$ cat config.mk
export PLATFORM = ihp-sg13g2
export DESIGN_NAME = jtvigil_rom_arb
export DESIGN_NICKNAME = d
export VERILOG_FILES = /design/src/rtl/jtvigil_arb_pkg.sv /design/src/rtl/jtvigil_arb_slot.sv /design/src/rtl/jtvigil_rom_arb.sv
export SDC_FILE = /design/constraint.sdc
export NUM_CORES = 1
export LEC_CHECK = 0
export BUFFER_PORTS_ARGS = -buffer_cell sg13g2_buf_2
export CELL_PAD_IN_SITES_DETAIL_PLACEMENT = 0
export CELL_PAD_IN_SITES_GLOBAL_PLACEMENT = 1
export CORE_MARGIN = 17
export CORE_UTILIZATION = 37
export CTS_BUF_LIST = sg13g2_buf_4
export CTS_CLUSTER_SIZE = 8
export DETAILED_ROUTE_END_ITERATION = 10
export PLACE_DENSITY_LB_ADDON = 0.1
export SLEW_MARGIN = 20
export SYNTH_ARGS = -nofsm -noshare
export SYNTH_HDL_FRONTEND = slang
export SYNTH_SLANG_ARGS = --single-unit
$ cat constraint.sdc
create_clock -name clk -period 3.2 [get_ports clk]
set_input_delay 0 -clock clk [delete_from_list [all_inputs] [get_ports clk]]
set_output_delay 0 -clock clk [all_outputs]
set_load 0.1 [all_outputs]
$ cat src/rtl/jtvigil_arb_pkg.sv
// Shared types and defaults for the graphics-ROM arbiter.
package jtvigil_arb_pkg;

  localparam int ARB_NREQ_DEF = 3;
  localparam int ARB_AW_DEF   = 17;
  localparam int ARB_DW_DEF   = 32;

  // IDLE: port free; BLANK: first cycle of a grant, rom_ok ignored;
  // WAIT: waiting for rom_ok from the downstream port.
  typedef enum logic [1:0] {
    ARB_IDLE  = 2'd0,
    ARB_BLANK = 2'd1,
    ARB_WAIT  = 2'd2
  } arb_state_e;

endpackage

$ cat src/rtl/jtvigil_arb_slot.sv
// One requester's cache slot: last fetched address/word plus a valid bit.
// The hit compare is combinational so a repeated address answers at once.
module jtvigil_arb_slot
  import jtvigil_arb_pkg::*;
#(
  parameter int AW = ARB_AW_DEF,
  parameter int DW = ARB_DW_DEF
) (
  input  logic          clk,
  input  logic          rst_n,
  input  logic          cs_i,
  input  logic [AW-1:0] addr_i,
  input  logic          clear_i,
  input  logic          load_i,
  input  logic [AW-1:0] load_addr_i,
  input  logic [DW-1:0] load_data_i,
  output logic          ok_o,
  output logic [DW-1:0] data_o
);

  logic [AW-1:0] last_q;
  logic [DW-1:0] data_q;
  logic          valid_q;

  // Load wins over clear; the FSM never asserts both on the same slot.
  always_ff @(posedge clk or negedge rst_n) begin
    if (!rst_n) begin
      last_q  <= '0;
      data_q  <= '0;
      valid_q <= 1'b0;
    end else if (load_i) begin
      last_q  <= load_addr_i;
      data_q  <= load_data_i;
      valid_q <= 1'b1;
    end else if (clear_i) begin
      valid_q <= 1'b0;
    end
  end

  assign ok_o   = cs_i & valid_q & (last_q == addr_i);
  assign data_o = data_q;

endmodule

$ cat src/rtl/jtvigil_rom_arb.sv
// Graphics-ROM read-port arbiter for the scroll and object fetch engines.
// Optional build macro: JTVIGIL_ARB_PRIO_EN selects fixed priority (lowest
// index wins); without it the winner is picked round-robin from ptr_q.
//
// Handshake: a requester holds req_cs with a stable req_addr until req_ok;
// req_ok means req_data is the word for the address presented this cycle.
// Downstream, rom_cs/rom_addr are held until rom_ok is taken in ARB_WAIT.
// state_q is the FSM probe point (arb_state_e).
module jtvigil_rom_arb
  import jtvigil_arb_pkg::*;
#(
  parameter int NREQ = ARB_NREQ_DEF,
  parameter int AW   = ARB_AW_DEF,
  parameter int DW   = ARB_DW_DEF
) (
  input  logic               clk,
  input  logic               rst_n,
  input  logic [NREQ-1:0]    req_cs,
  input  logic [NREQ*AW-1:0] req_addr,
  output logic [NREQ*DW-1:0] req_data,
  output logic [NREQ-1:0]    req_ok,
  output logic [AW-1:0]      rom_addr,
  output logic               rom_cs,
  input  logic [DW-1:0]      rom_data,
  input  logic               rom_ok,
  output logic [NREQ-1:0]    grant
);

  localparam int IW = (NREQ > 1) ? $clog2(NREQ) : 1;

  arb_state_e       state_q, state_d;
  logic [AW-1:0]    rom_addr_q, rom_addr_d;
  logic             rom_cs_q, rom_cs_d;
  logic [NREQ-1:0]  grant_q, grant_d;
  logic [IW-1:0]    gidx_q, gidx_d;
`ifndef JTVIGIL_ARB_PRIO_EN
  logic [IW-1:0]    ptr_q, ptr_d;
  int               rr_idx;
`endif

  logic [AW-1:0]    addr_a [NREQ];
  logic [NREQ-1:0]  pending;
  logic [NREQ-1:0]  clear_v, load_v;
  logic             win_found;
  logic [IW-1:0]    win_idx;
  logic [IW-1:0]    cand;
  logic             abort;

  for (genvar g = 0; g < NREQ; g++) begin : g_slot
    assign addr_a[g] = req_addr[g*AW +: AW];

    jtvigil_arb_slot #(.AW(AW), .DW(DW)) u_slot (
      .clk         (clk),
      .rst_n       (rst_n),
      .cs_i        (req_cs[g]),
      .addr_i      (addr_a[g]),
      .clear_i     (clear_v[g]),
      .load_i      (load_v[g]),
      .load_addr_i (rom_addr_q),
      .load_data_i (rom_data),
      .ok_o        (req_ok[g]),
      .data_o      (req_data[g*DW +: DW])
    );
  end

  assign pending = req_cs & ~req_ok;

  // Winner selection among requesters that want the port and do not hit.
  always_comb begin
    win_found = 1'b0;
    win_idx   = '0;
    cand      = '0;
`ifdef JTVIGIL_ARB_PRIO_EN
    for (int k = NREQ - 1; k >= 0; k--) begin
      cand = IW'(k);
      if (pending[cand]) begin
        win_found = 1'b1;
        win_idx   = cand;
      end
    end
`else
    rr_idx = 0;
    for (int k = 0; k < NREQ; k++) begin
      rr_idx = int'(ptr_q) + k;
      if (rr_idx >= NREQ) rr_idx = rr_idx - NREQ;
      cand = IW'(rr_idx);
      if (!win_found && pending[cand]) begin
        win_found = 1'b1;
        win_idx   = cand;
      end
    end
`endif
  end

  // The owner gives up by dropping req_cs or moving to another address.
  assign abort = !req_cs[gidx_q] || (addr_a[gidx_q] != rom_addr_q);

  // Next-state and downstream control; abort beats a same-cycle rom_ok.
  always_comb begin
    state_d    = state_q;
    rom_addr_d = rom_addr_q;
    rom_cs_d   = rom_cs_q;
    grant_d    = grant_q;
    gidx_d     = gidx_q;
    clear_v    = '0;
    load_v     = '0;
`ifndef JTVIGIL_ARB_PRIO_EN
    ptr_d      = ptr_q;
`endif
    case (state_q)
      ARB_IDLE: begin
        if (win_found) begin
          rom_addr_d       = addr_a[win_idx];
          rom_cs_d         = 1'b1;
          grant_d          = '0;
          grant_d[win_idx] = 1'b1;
          gidx_d           = win_idx;
          clear_v[win_idx] = 1'b1;
          state_d          = ARB_BLANK;
        end
      end
      ARB_BLANK: begin
        // rom_ok here may still belong to the previous address.
        if (abort) begin
          rom_cs_d = 1'b0;
          grant_d  = '0;
          state_d  = ARB_IDLE;
        end else begin
          state_d  = ARB_WAIT;
        end
      end
      ARB_WAIT: begin
        if (abort) begin
          rom_cs_d = 1'b0;
          grant_d  = '0;
          state_d  = ARB_IDLE;
        end else if (rom_ok) begin
          load_v[gidx_q] = 1'b1;
          rom_cs_d       = 1'b0;
          grant_d        = '0;
          state_d        = ARB_IDLE;
`ifndef JTVIGIL_ARB_PRIO_EN
          ptr_d = (gidx_q == IW'(NREQ - 1)) ? '0 : gidx_q + 1'b1;
`endif
        end
      end
      default: begin
        rom_cs_d = 1'b0;
        grant_d  = '0;
        state_d  = ARB_IDLE;
      end
    endcase
  end

  // FSM and downstream port registers.
  always_ff @(posedge clk or negedge rst_n) begin
    if (!rst_n) begin
      state_q    <= ARB_IDLE;
      rom_addr_q <= '0;
      rom_cs_q   <= 1'b0;
      grant_q    <= '0;
      gidx_q     <= '0;
`ifndef JTVIGIL_ARB_PRIO_EN
      ptr_q      <= '0;
`endif
    end else begin
      state_q    <= state_d;
      rom_addr_q <= rom_addr_d;
      rom_cs_q   <= rom_cs_d;
      grant_q    <= grant_d;
      gidx_q     <= gidx_d;
`ifndef JTVIGIL_ARB_PRIO_EN
      ptr_q      <= ptr_d;
`endif
    end
  end

  assign rom_addr = rom_addr_q;
  assign rom_cs   = rom_cs_q;
  assign grant    = grant_q;

endmodule

==> results of run 1 <==
-- logic make-up after synthesis --
| family | count (synthesis) | share of synthesized area, % |
|---|---|---|
| compound gates | 79 | 5.81 |
| flops | 177 | 53.8 |
| buf+inv | 89 | 8.35 |
| xor+xnor | 67 | 6.03 |
| mux | 167 | 18.8 |
| simple gates | 119 | 7.27 |
-- how the worst min path moves through the flow --
stage / depth (start not counted) / start / end
finish: 5 / rom_ok / ptr_q[1]$_DFFE_PN0P_
global route: 5 / rom_ok / ptr_q[1]$_DFFE_PN0P_
CTS: 5 / rom_ok / ptr_q[1]$_DFFE_PN0P_
detailed placement: 2 / rom_data[29] / g_slot[2].u_slot.data_o[29]$_DFFE_PN0P_
global placement: 3 / req_addr[5] / rom_addr[5]$_DFFE_PN0P_
floorplan: 0 / rst_n / g_slot[0].u_slot.data_o[0]$_DFFE_PN0P_
-- metal layers --
layer   up-vias  GRT usage, %
Metal1     3346             -
Metal2     3140          20.3
Metal3      125          15.7
Metal4        6        0.0813
Metal5        -             0
-- metrics by stage --
stage	cells	power, mW	utilization [%]	setup WS (ns)	hold WS (ns)
finish	1072	5.62	45.6	0.488	0.0353
detailed placement	941	4.38	41.2	0.505	0.211
CTS	1072	5.64	45.6	0.477	0.00215
global route	1072	5.83	45.6	0.314	0.00293
global placement	941	4.36	41.2	0.584	0.205
floorplan	698	4.04	-	1.48	0.0970
-- area by class of cell --
type                    instances  share of cell area [%]
flip-flops and latches        177                    44.7
multi-input cells             432                    31.5
repair buffers                353                    18.4
clock buffers                  49                    3.67
inverters                      46                    1.30
clock inverters                15                   0.421
-- critical path: stages, from the launching register on --
cell      delay (ns)
dfrbpq_1        0.27
buf_1           0.28
buf_1           0.28
mux2_1          0.21
a22oi_1         0.09
xnor2_1         0.09
nor4_2          0.18
and4_2          0.24
nand4_1         0.26
buf_1           0.25
buf_1           0.24
mux2_1          0.19
-- cell usage after synthesis (all sizes together) --
library cell and instances:
and3 4, xnor2 38, buf 43, inv 46
o21ai 11, a21o 23, dfrbpq 177, nor3 20
a21oi 9, nor4 18, or4 3, mux2 167
or2 3, xor2 29, nor2b 6, nand2b 3
and4 1, nand3b 1, nand4 12, nand3 5
a22oi 16, a221oi 20, and2 1, nand2 27
nor2 15
-- sequential cells by signal (all words and copies together), names as in the netlist --
register	count
state_q	2
grant	3
g_slot.u_slot.last_q	51
gidx_q	2
g_slot.u_slot.data_o	96
rom_addr	17
g_slot.u_slot.valid_q	3
ptr_q	2
rom_cs	1
-- power by group --
group          switching, mW  total [mW]  internal (mW)
registers              0.149        3.28           3.13
clock network          0.564        1.14          0.575
logic                  0.759        1.20          0.439
total                   1.47        5.62           4.15
==> reports/qor.yml, run 1 <==
yosysSeqAreaShare_pct: 53.8
cts_buffer_depth: 3
netlist_instances: 698
initial_utilization_pct: 37.9
clk_pin_slew_worst_paths_ns: 0.05
final_common_cell: "buf_2"
regArea_um2: 8670
grt_pass1_vias: 7427
vias: 6617
cp.required_ns: 3.47
clock_skew_ns: 0.0146
cts_buffers: 49
synth_cell_types: 35
grtUsageTotal_pct: 8.91
routed_via_density: 6.17
synth_nets: 787
firstDrtPassIters: 4
final_area_um2: 19400
hold_viol_final: 0
grt_pass1_wl_um: 58500
rsz0062_at_grt: "false"
timing.rr.end: "g_slot[2].u_slot.data_o[28]$_DFFE_PN0P_"
die_x_um: 243
dp_hpwl_um: 31300
drc: 0
finalMaxSlewViolations: 0
metal3WireLength_um: 19200
wl_per_cell_um: 37.1
cts_root_buf: "buf_4"
antenna_left: 0
status: "finished, violations left"
wl_um: 39800
final.fill_count: 2486
synthesis.area_um2: 16100
place_congestion: 0.565
ys_ff_latch: 177
antenna_cells: 0
violations: "max-fanout violations"
cp-start-kind: "flip-flop"
r2r_setup_slack_ns: 0.49
netlist.area_leader.share_pct: 53.8
multi_input_comb_area_um2: 6110
drv_cap: 0
io_buffers: 208
dr_wl_metal4_um: 536
worst_slew_pin_slew_ns: 0.520
taps: 0
die_y_um: 243
drv_fanout: 1
reg2regPathDepth: 11
overflow: 0
routed.top_layer: "Metal5"
antenna_found_initial: 0
cts_hold_buf: 67
max_freq_ghz: 0.369
min_period_over_period_pct: 84.7
place_area_um2: 17500
yosys.area.top_type: "dfrbpq_1"
post-cts-setup-buffers: 0
drive_gt1_share_pct: 25.4
setup.worst_path.end: "g_slot[2].u_slot.data_o[28]$_DFFE_PN0P_"
final_cell_mix: "buf_2, dfrbpq_1, mux2_1"
crit_type: "flip-flop to flip-flop"
ctsResizeCount: 0
synth_area_per_cell_um2: 23.1
cts_tree: "done"
final.setup.tns_ns: 0
final-setup-viol-count: 0
worstPathArrival_ns: 2.98
metal2_length_um: 20000
areaGrowthSynthToFinish_pct: 20.2
core-area_um2: 42500
critPathCaptureType: "flip-flop"
slew_headroom_pct: 79.3
clock_latency_ns: 0.40
p_leak_nw: 1560
crit_fanout: 8
hold_class: "primary input to flip-flop"
io_pins: 209
period_needed_ns: 2.71
pwr_density_cell_nw_per_um2: 290
drt_iter0_drc: 327
cts.sinks: 177
startpoint: "gidx_q[0]$_DFFE_PN0P_"
timing.rr.start: "gidx_q[0]$_DFFE_PN0P_"
ys_warn_count: 1
synth_area_leaders: "dfrbpq_1, mux2_1, buf_16"
ir_drop_mv: 3.10
grt_max_degree: 17
nets: 1148
htree_levels: 5
rows: 54
die-area_um2: 58900
Note: power is estimated with default switching activity, not from simulation.
==> run 2: changes to the inputs <==
Settings changed: ABC_AREA set to 1.
Clock period 3.2 ns to 2.4 ns, I/O delays scaled along.
==> reports/qor.yml, run 2 <==
cts_tree: "done"  # unchanged
final.fill_count: 3030  # was 2,486
dp_hpwl_um: 40900  # was 31,300 µm
critPathCaptureType: "flip-flop"  # unchanged
cp-start-kind: "flip-flop"  # unchanged
status: "finished, violations left"  # unchanged
io_pins: 209  # unchanged
period_needed_ns: 2.25  # was 2.71 ns
netlist_top_cells_count: "nand2_1, inv_1, o21ai_1, dfrbpq_1, nor2_1"  # was dfrbpq_1, mux2_1, inv_1, xnor2_1, xor2_1
htree_levels: 5  # unchanged
ir_drop_mv: 11.2  # was 3.10 mV
drv_cap: 0  # unchanged
die-area_um2: 65300  # was 58,900 µm²
taps: 0  # unchanged
yosysSeqAreaShare_pct: 47.8  # was 53.8%
firstDrtPassIters: 5  # was 4
hold_class: "primary input to flip-flop"  # unchanged
core-area_um2: 48400  # was 42,500 µm²
grt_pass1_wl_um: 74100  # was 58,500 µm
io_buffers: 208  # unchanged
synth_mux_area_share_pct: 0  # was 18.8%
final_common_cell: "nand2_1"  # was buf_2
grtUsageTotal_pct: 10.2  # was 8.91%
final-setup-viol-count: 0  # unchanged
wl_per_cell_um: 30.2  # was 37.1 µm
synth-simple-area-share_pct: 24.4  # was 7.27%
pre_cts_ws_ns: 0.0401  # was 0.505 ns
drv_fanout: 1  # unchanged
cts.sinks: 177  # unchanged
areaGrowthSynthToFinish_pct: 22.1  # was 20.2%
p_total_mw: 6.55  # was 5.62 mW
synth_cell_types: 35  # unchanged
grt_max_degree: 17  # unchanged
die_x_um: 255  # was 243 µm
final_area_um2: 22200  # was 19,400 µm²
nets: 1757  # was 1,148
min_period_over_period_pct: 93.6  # was 84.7%
hold-worst-slack_ns: 0.0209  # was 0.0353 ns
final.setup.tns_ns: 0  # unchanged
violations: "max-fanout violations"  # unchanged
hold_viol_final: 0  # unchanged
pwr_density_cell_nw_per_um2: 295  # was 290 nW/µm²
netlist.area_leader.share_pct: 47.8  # was 53.8%
largest_reg_flops: 96  # unchanged
ys_warn_count: 1  # unchanged
synth_area_leaders: "dfrbpq_1, nand2_1, o21ai_1"  # was dfrbpq_1, mux2_1, buf_16
drc: 0  # unchanged
ys_ff_latch: 177  # unchanged
antenna_found_initial: 0  # unchanged
final_cell_mix: "nand2_1, inv_1, buf_2"  # was buf_2, dfrbpq_1, mux2_1
worst_slew_pin_slew_ns: 0.342  # was 0.520 ns
synth_nets: 1352  # was 787
rows: 58  # was 54
r2r_setup_slack_ns: 0.15  # was 0.49 ns
die_y_um: 255  # was 243 µm
clk_pin_slew_worst_paths_ns: 0.05  # about the same
worst_slack_ns: 0.154  # was 0.488 ns
slew_headroom_pct: 86.4  # was 79.3%
ys.flop_type: "dfrbpq_1"  # unchanged
vias: 9462  # was 6,617
grt_pass1_vias: 10018  # was 7,427
yosys.area.top_type: "dfrbpq_1"  # unchanged
antenna_left: 0  # unchanged
synthXorXnorAreaFrac_pct: 2.40  # was 6.03%
overflow: 0  # unchanged
drive_gt1_share_pct: 22.0  # was 25.4%
cp.required_ns: 2.66  # was 3.47 ns
synth_compound_area_share_pct: 12.4  # was 5.81%
antenna_cells: 0  # unchanged
crit_type: "flip-flop to flip-flop"  # unchanged
synth_area_per_cell_um2: 14.4  # was 23.1 µm²
cts_buffers: 49  # unchanged
clock_latency_ns: 0.40  # about the same
yosysMostFrequentCell: "nand2_1"  # was dfrbpq_1
finalMaxSlewViolations: 0  # unchanged
netlist_instances: 1263  # was 698
synth_comb_area_leader: "simple AND/OR/NAND/NOR gates"  # was multiplexers
routed_via_density: 5.63  # was 6.17
cts_buffer_depth: 3  # unchanged
place_area_um2: 19900  # was 17,500 µm²
initial_utilization_pct: 37.5  # was 37.9%
cts_root_buf: "buf_4"  # unchanged
synthesis.area_um2: 18200  # was 16,100 µm²
max_freq_ghz: 0.445  # was 0.369 GHz
p_leak_nw: 1740  # was 1560 nW
crit_fanout: 7  # was 8
wl_um: 50800  # was 39,800 µm
worstPathArrival_ns: 2.51  # was 2.98 ns
place_congestion: 0.529  # was 0.565
clock_skew_ns: 0.0131  # was 0.0146 ns
drt_iter0_drc: 504  # was 327
==> run 2: cell types whose count changed in the layout (fill, tap and decap cells not counted), sizes merged, moves of 9 or more <==
cell         before  now
nor2             15   87
xnor2            38   19
mux2            167    0
a21o             23    6
dlygate4sd3      67   78
buf             335  382
nand2            27  315
nor3             20   11
nand3             5   64
a221oi           20    2
xor2             29   11
a21oi             9   27
o21ai            11  187
inv              61  241
==> run 2: final timing paths <==
kind,from,to,cells after the start
max in group asynchronous,rst_n,g_slot[1].u_slot.data_o[4]$_DFFE_PN0P_,5
min,req_addr[16],rom_addr[16]$_DFFE_PN0P_,5
max,gidx_q[0]$_DFFE_PN0P_,g_slot[0].u_slot.last_q[2]$_DFFE_PN0P_,18
min reg2reg,g_slot[1].u_slot.data_o[29]$_DFFE_PN0P_,g_slot[1].u_slot.data_o[29]$_DFFE_PN0P_,2
min in group asynchronous,rst_n,g_slot[2].u_slot.data_o[9]$_DFFE_PN0P_,2
max reg2reg,gidx_q[0]$_DFFE_PN0P_,g_slot[0].u_slot.last_q[2]$_DFFE_PN0P_,18
==> run 2: cell families (layout without fill, tap and decap cells) <==
family	Yosys count	after routing
xor gates and xnor gates	30	30
buffers and inverters	283	701
AOI/OAI and AO/OA	240	240
and+or+nand+nor	533	533
DFF	177	177
==> run 2: power breakdown <==
part | switching [mW] | internal, mW
Combinational | 0.765 | 0.350
Clock | 0.799 | 0.768
Sequential | 0.128 | 3.74
Total | 1.69 | 4.86
==> run 2: worst max-delay path: stages (launching register included) <==
cell and delay [ns]:
dfrbpq_1 0.26, inv_2 0.05, nor2_2 0.10, buf_1 0.19
a22oi_1 0.13, o21ai_1 0.08, nand2b_1 0.12, o21ai_1 0.08
nor3_2 0.10, nand2_1 0.08, nor3_2 0.13, nand2b_2 0.12
nor2_2 0.10, buf_8 0.10, buf_8 0.08, buf_2 0.10
buf_1 0.16, nand2_1 0.08, o21ai_1 0.05
==> run 2: metrics by stage <==
| stage | util [%] | cells |
|---|---|---|
| after global routing | 45.8 | 1681 |
| after floorplan | - | 1263 |
| after detailed placement | 41.2 | 1527 |
| after global placement | 41.2 | 1527 |
| after CTS | 45.5 | 1669 |
| final | 45.8 | 1681 |
==> run 2: repair_timing <==
action,4_1_cts,5_1_grt
setup buffers,0,12
resized for setup,0,4
hold endpoints to repair,116,0
endpoints found under the setup margin,0,124
hold buffers,78,0
==> run 2: final cells by class <==
type                       count  area, µm²  share of cell area, %
clock buffer                  49        711                   3.21
clock inverter                15       81.6                  0.368
inverter                     226       1260                   5.68
multi-input combinational    803       7120                   32.1
sequential                   177       8670                   39.1
timing repair buffer         411       4320                   19.5
==> run 2: routing by layer <==
metal	up-vias	GRT usage, %	routed length (µm)
Metal5	-	0	40
Metal4	4	0.192	1390
Metal3	169	17.3	23700
Metal2	4350	23.8	25700
Metal1	4939	-	-
==> run 3: changes to the inputs <==
Settings changed: CTS_CLUSTER_SIZE 8 to 4, SYNTH_HIERARCHICAL set to 1.
Clock period 2.4 ns to 2.2 ns, I/O delays scaled along.
==> reports/qor.yml, run 3 <==
status: "finished, violations left"  # unchanged
violations: "max-fanout violations"  # unchanged
metal2_length_um: 22200  # was 25,700 µm
worstPathArrival_ns: 2.34  # was 2.51 ns
synth_compound_area_share_pct: 4.66  # was 12.4%
cts_tree: "done"  # unchanged
grt_pass1_wl_um: 65600  # was 74,100 µm
max_freq_ghz: 0.484  # was 0.445 GHz
synthesis.area_um2: 17100  # was 18,200 µm²
r2r_setup_slack_ns: 0.13  # was 0.15 ns
areaGrowthSynthToFinish_pct: 27.9  # was 22.1%
worst_slack_ns: 0.134  # was 0.154 ns
cts_buffer_depth: 3  # unchanged
clock_latency_ns: 0.40  # about the same
p_total_mw: 7.47  # was 6.55 mW
pwr_density_cell_nw_per_um2: 343  # was 295 nW/µm²
cts.sinks: 177  # unchanged
timing.rr.start: "gidx_q[1]$_DFFE_PN0P_"  # was gidx_q[0]$_DFFE_PN0P_
htree_levels: 5  # unchanged
routed_via_density: 5.57  # was 5.63
grt_max_degree: 17  # unchanged
dp_hpwl_um: 35300  # was 40,900 µm
drv_cap: 0  # unchanged
crit_type: "flip-flop to flip-flop"  # unchanged
synth_nets: 1092  # was 1,352
place_congestion: 0.500  # was 0.529
ys_warn_count: 6  # was 1
cp.required_ns: 2.48  # was 2.66 ns
period_needed_ns: 2.07  # was 2.25 ns
final_common_cell: "buf_2"  # was nand2_1
yosysMostFrequentCell: "nand2_1"  # unchanged
metal3WireLength_um: 21700  # was 23,700 µm
reg2regPathDepth: 15  # was 18
drv_fanout: 1  # unchanged
cp-start-kind: "flip-flop"  # unchanged
clock_skew_ns: 0.0176  # was 0.0131 ns
routed.top_layer: "Metal4"  # was Metal5
dr_wl_metal4_um: 369  # was 1390 µm
netlist_top_cells_count: "nand2_1, dfrbpq_1, mux2_1, nor2_1"  # was nand2_1, inv_1, o21ai_1, dfrbpq_1, nor2_1
firstDrtPassIters: 4  # was 5
io_pins: 209  # unchanged
synth_comb_area_leader: "simple AND/OR/NAND/NOR gates"  # unchanged
critical-path-slowest-cell: "dfrbpq_2"  # was dfrbpq_1
ys_ff_latch: 177  # unchanged
synth-simple-area-share_pct: 22.9  # was 24.4%
yosysSeqAreaShare_pct: 50.8  # was 47.8%
cts_root_buf: "buf_4"  # unchanged
netlist_instances: 1003  # was 1,263
synth_mux_area_share_pct: 12.1  # was 0%
clk_pin_slew_worst_paths_ns: 0.05  # about the same
startpoint: "gidx_q[1]$_DFFE_PN0P_"  # was gidx_q[0]$_DFFE_PN0P_
cts_buffers: 49  # unchanged
crit_fanout: 8  # was 7
vias: 8057  # was 9,462
ir_drop_mv: 5.19  # was 11.2 mV
final-setup-viol-count: 0  # unchanged
synthXorXnorAreaFrac_pct: 1.36  # was 2.40%
crit_cells: 15  # was 18
die_x_um: 249  # was 255 µm
initial_utilization_pct: 37.6  # was 37.5%
ys.flop_type: "dfrbpq_1"  # unchanged
largest_reg_flops: 96  # unchanged
overflow: 0  # unchanged
antenna_left: 0  # unchanged
grtUsageTotal_pct: 9.43  # was 10.2%
pre_cts_ws_ns: -0.206  # was 0.0401 ns
finalMaxSlewViolations: 0  # unchanged
critical-path-max-stage-delay_ns: 0.25  # was 0.26 ns
antenna_cells: 0  # unchanged
drt_iter0_drc: 313  # was 504
slew_headroom_pct: 89.3  # was 86.4%
min_period_over_period_pct: 93.9  # was 93.6%
synth_area_per_cell_um2: 17.0  # was 14.4 µm²
die-area_um2: 61900  # was 65,300 µm²
core-area_um2: 45300  # was 48,400 µm²
drive_gt1_share_pct: 28.7  # was 22.0%
path_cells: "inv_8 > nor2_1 > buf_2 > nand2_1 > nand3_1 > nand2_2 > nand4_1 > nor4_2 > nand3_1 > buf_4 > nor3_2 > buf_8 > buf_4 > buf_8 > mux2_1"  # was inv_2 > nor2_2 > buf_1 > a22oi_1 > o21ai_1 > nand2b_1 > o21ai_1 > nor3_2 > nand2_1 > nor3_2 > nand2b_2 > nor2_2 > buf_8 > buf_8 > buf_2 > buf_1 > nand2_1 > o21ai_1
synth_cell_types: 29  # was 35
worst_slew_pin_slew_ns: 0.269  # was 0.342 ns
hold_viol_final: 0  # unchanged
io_buffers: 208  # unchanged
critPathCaptureType: "flip-flop"  # unchanged
wl_um: 44200  # was 50,800 µm
rows: 56  # was 58
worst-path-buf-inv: 6  # unchanged
grt_pass1_vias: 8866  # was 10.0k
netlist.area_leader.share_pct: 50.8  # was 47.8%
die_y_um: 249  # was 255 µm
cp_top_family: "simple AND/OR/NAND/NOR gates"  # unchanged
final_cell_mix: "buf_2, nand2_1, dfrbpq_1"  # was nand2_1, inv_1, buf_2
hold_class: "primary input to asynchronous set/reset pin"  # was primary input to flip-flop
yosys.area.top_type: "dfrbpq_1"  # unchanged
wl_per_cell_um: 30.6  # was 30.2 µm
hold-worst-slack_ns: 0.0121  # was 0.0209 ns
antenna_found_initial: 0  # unchanged
synth_area_leaders: "dfrbpq_1, mux2_1, nand2_1"  # was dfrbpq_1, nand2_1, o21ai_1
taps: 0  # unchanged
p_leak_nw: 1600  # was 1740 nW
drc: 0  # unchanged
nets: 1522  # was 1,757
run 3: cell types whose count changed in the layout (fill, tap and decap cells not counted), moves of 17 or more:
cell	before	now
o21ai_1	187	62
buf_1	94	74
nand2_1	266	183
nor2_1	77	107
inv_1	227	77
nand2_2	49	20
mux2_1	0	114
nor2_2	10	27
inv_4	1	26
run 3: power breakdown:
part | internal, mW | switching (mW)
Combinational | 0.423 | 0.854
Sequential | 4.36 | 0.126
Clock | 0.838 | 0.869
Total | 5.62 | 1.85
run 3: per-layer routing:
layer   GRT usage [%]  vias to the layer above
Metal1              -                     4262
Metal2           21.3                     3723
Metal3           16.8                       72
Metal4              0                        0
Metal5              0                        -
run 3: final cells by class:
type / instances / area, µm²
Timing Repair Buffer: 411 / 4510
Clock inverter: 15 / 81.6
Sequential cell: 177 / 8670
Fill cell: 2721 / 23500
Clock buffer: 49 / 711
Multi-Input combinational cell: 686 / 7070
Inverter: 108 / 777
run 3: repair_timing:
item	4_1_cts	5_1_grt
pin swaps	1	6
hold buffers	84	0
endpoints found under the setup margin	91	166
gates resized for setup	1	21
endpoints found under the hold margin	115	0
setup buffers	1	7
gates cloned	0	0
run 3: final timing paths:
kind | end
max in group asynchronous | g_slot[1].u_slot/last_q[10]$_DFFE_PN0P_
max | g_slot[2].u_slot/data_o[20]$_DFFE_PN0P_
min | rom_cs$_DFFE_PN0P_
min reg2reg | grant[1]$_DFFE_PN0P_
max reg2reg | g_slot[2].u_slot/data_o[20]$_DFFE_PN0P_
min in group clk | g_slot[2].u_slot/data_o[31]$_DFFE_PN0P_
run 3: per-stage QoR:
stage | TNS [ns] | instances | utilization (%) | instance area [µm²]
2_1_floorplan | 0 | 1003 | - | 17100
3_3_place_gp | -7.17 | 1290 | 42.9 | 19500
3_5_place_dp | -7.86 | 1290 | 42.9 | 19500
4_1_cts | 0 | 1439 | 47.7 | 21600
5_1_grt | -0.0703 | 1446 | 48.2 | 21800
6_report | 0 | 1446 | 48.2 | 21800
run 3: kinds of logic (layout without fill, tap and decap cells):
kind of cell / Yosys count / count (layout)
XOR/XNOR: 16 / 16
AND/OR/NAND/NOR: 471 / 471
AO/OA/AOI/OAI: 85 / 85
flip-flops: 177 / 177
buffers and inverters: 140 / 583
multiplexers: 114 / 114
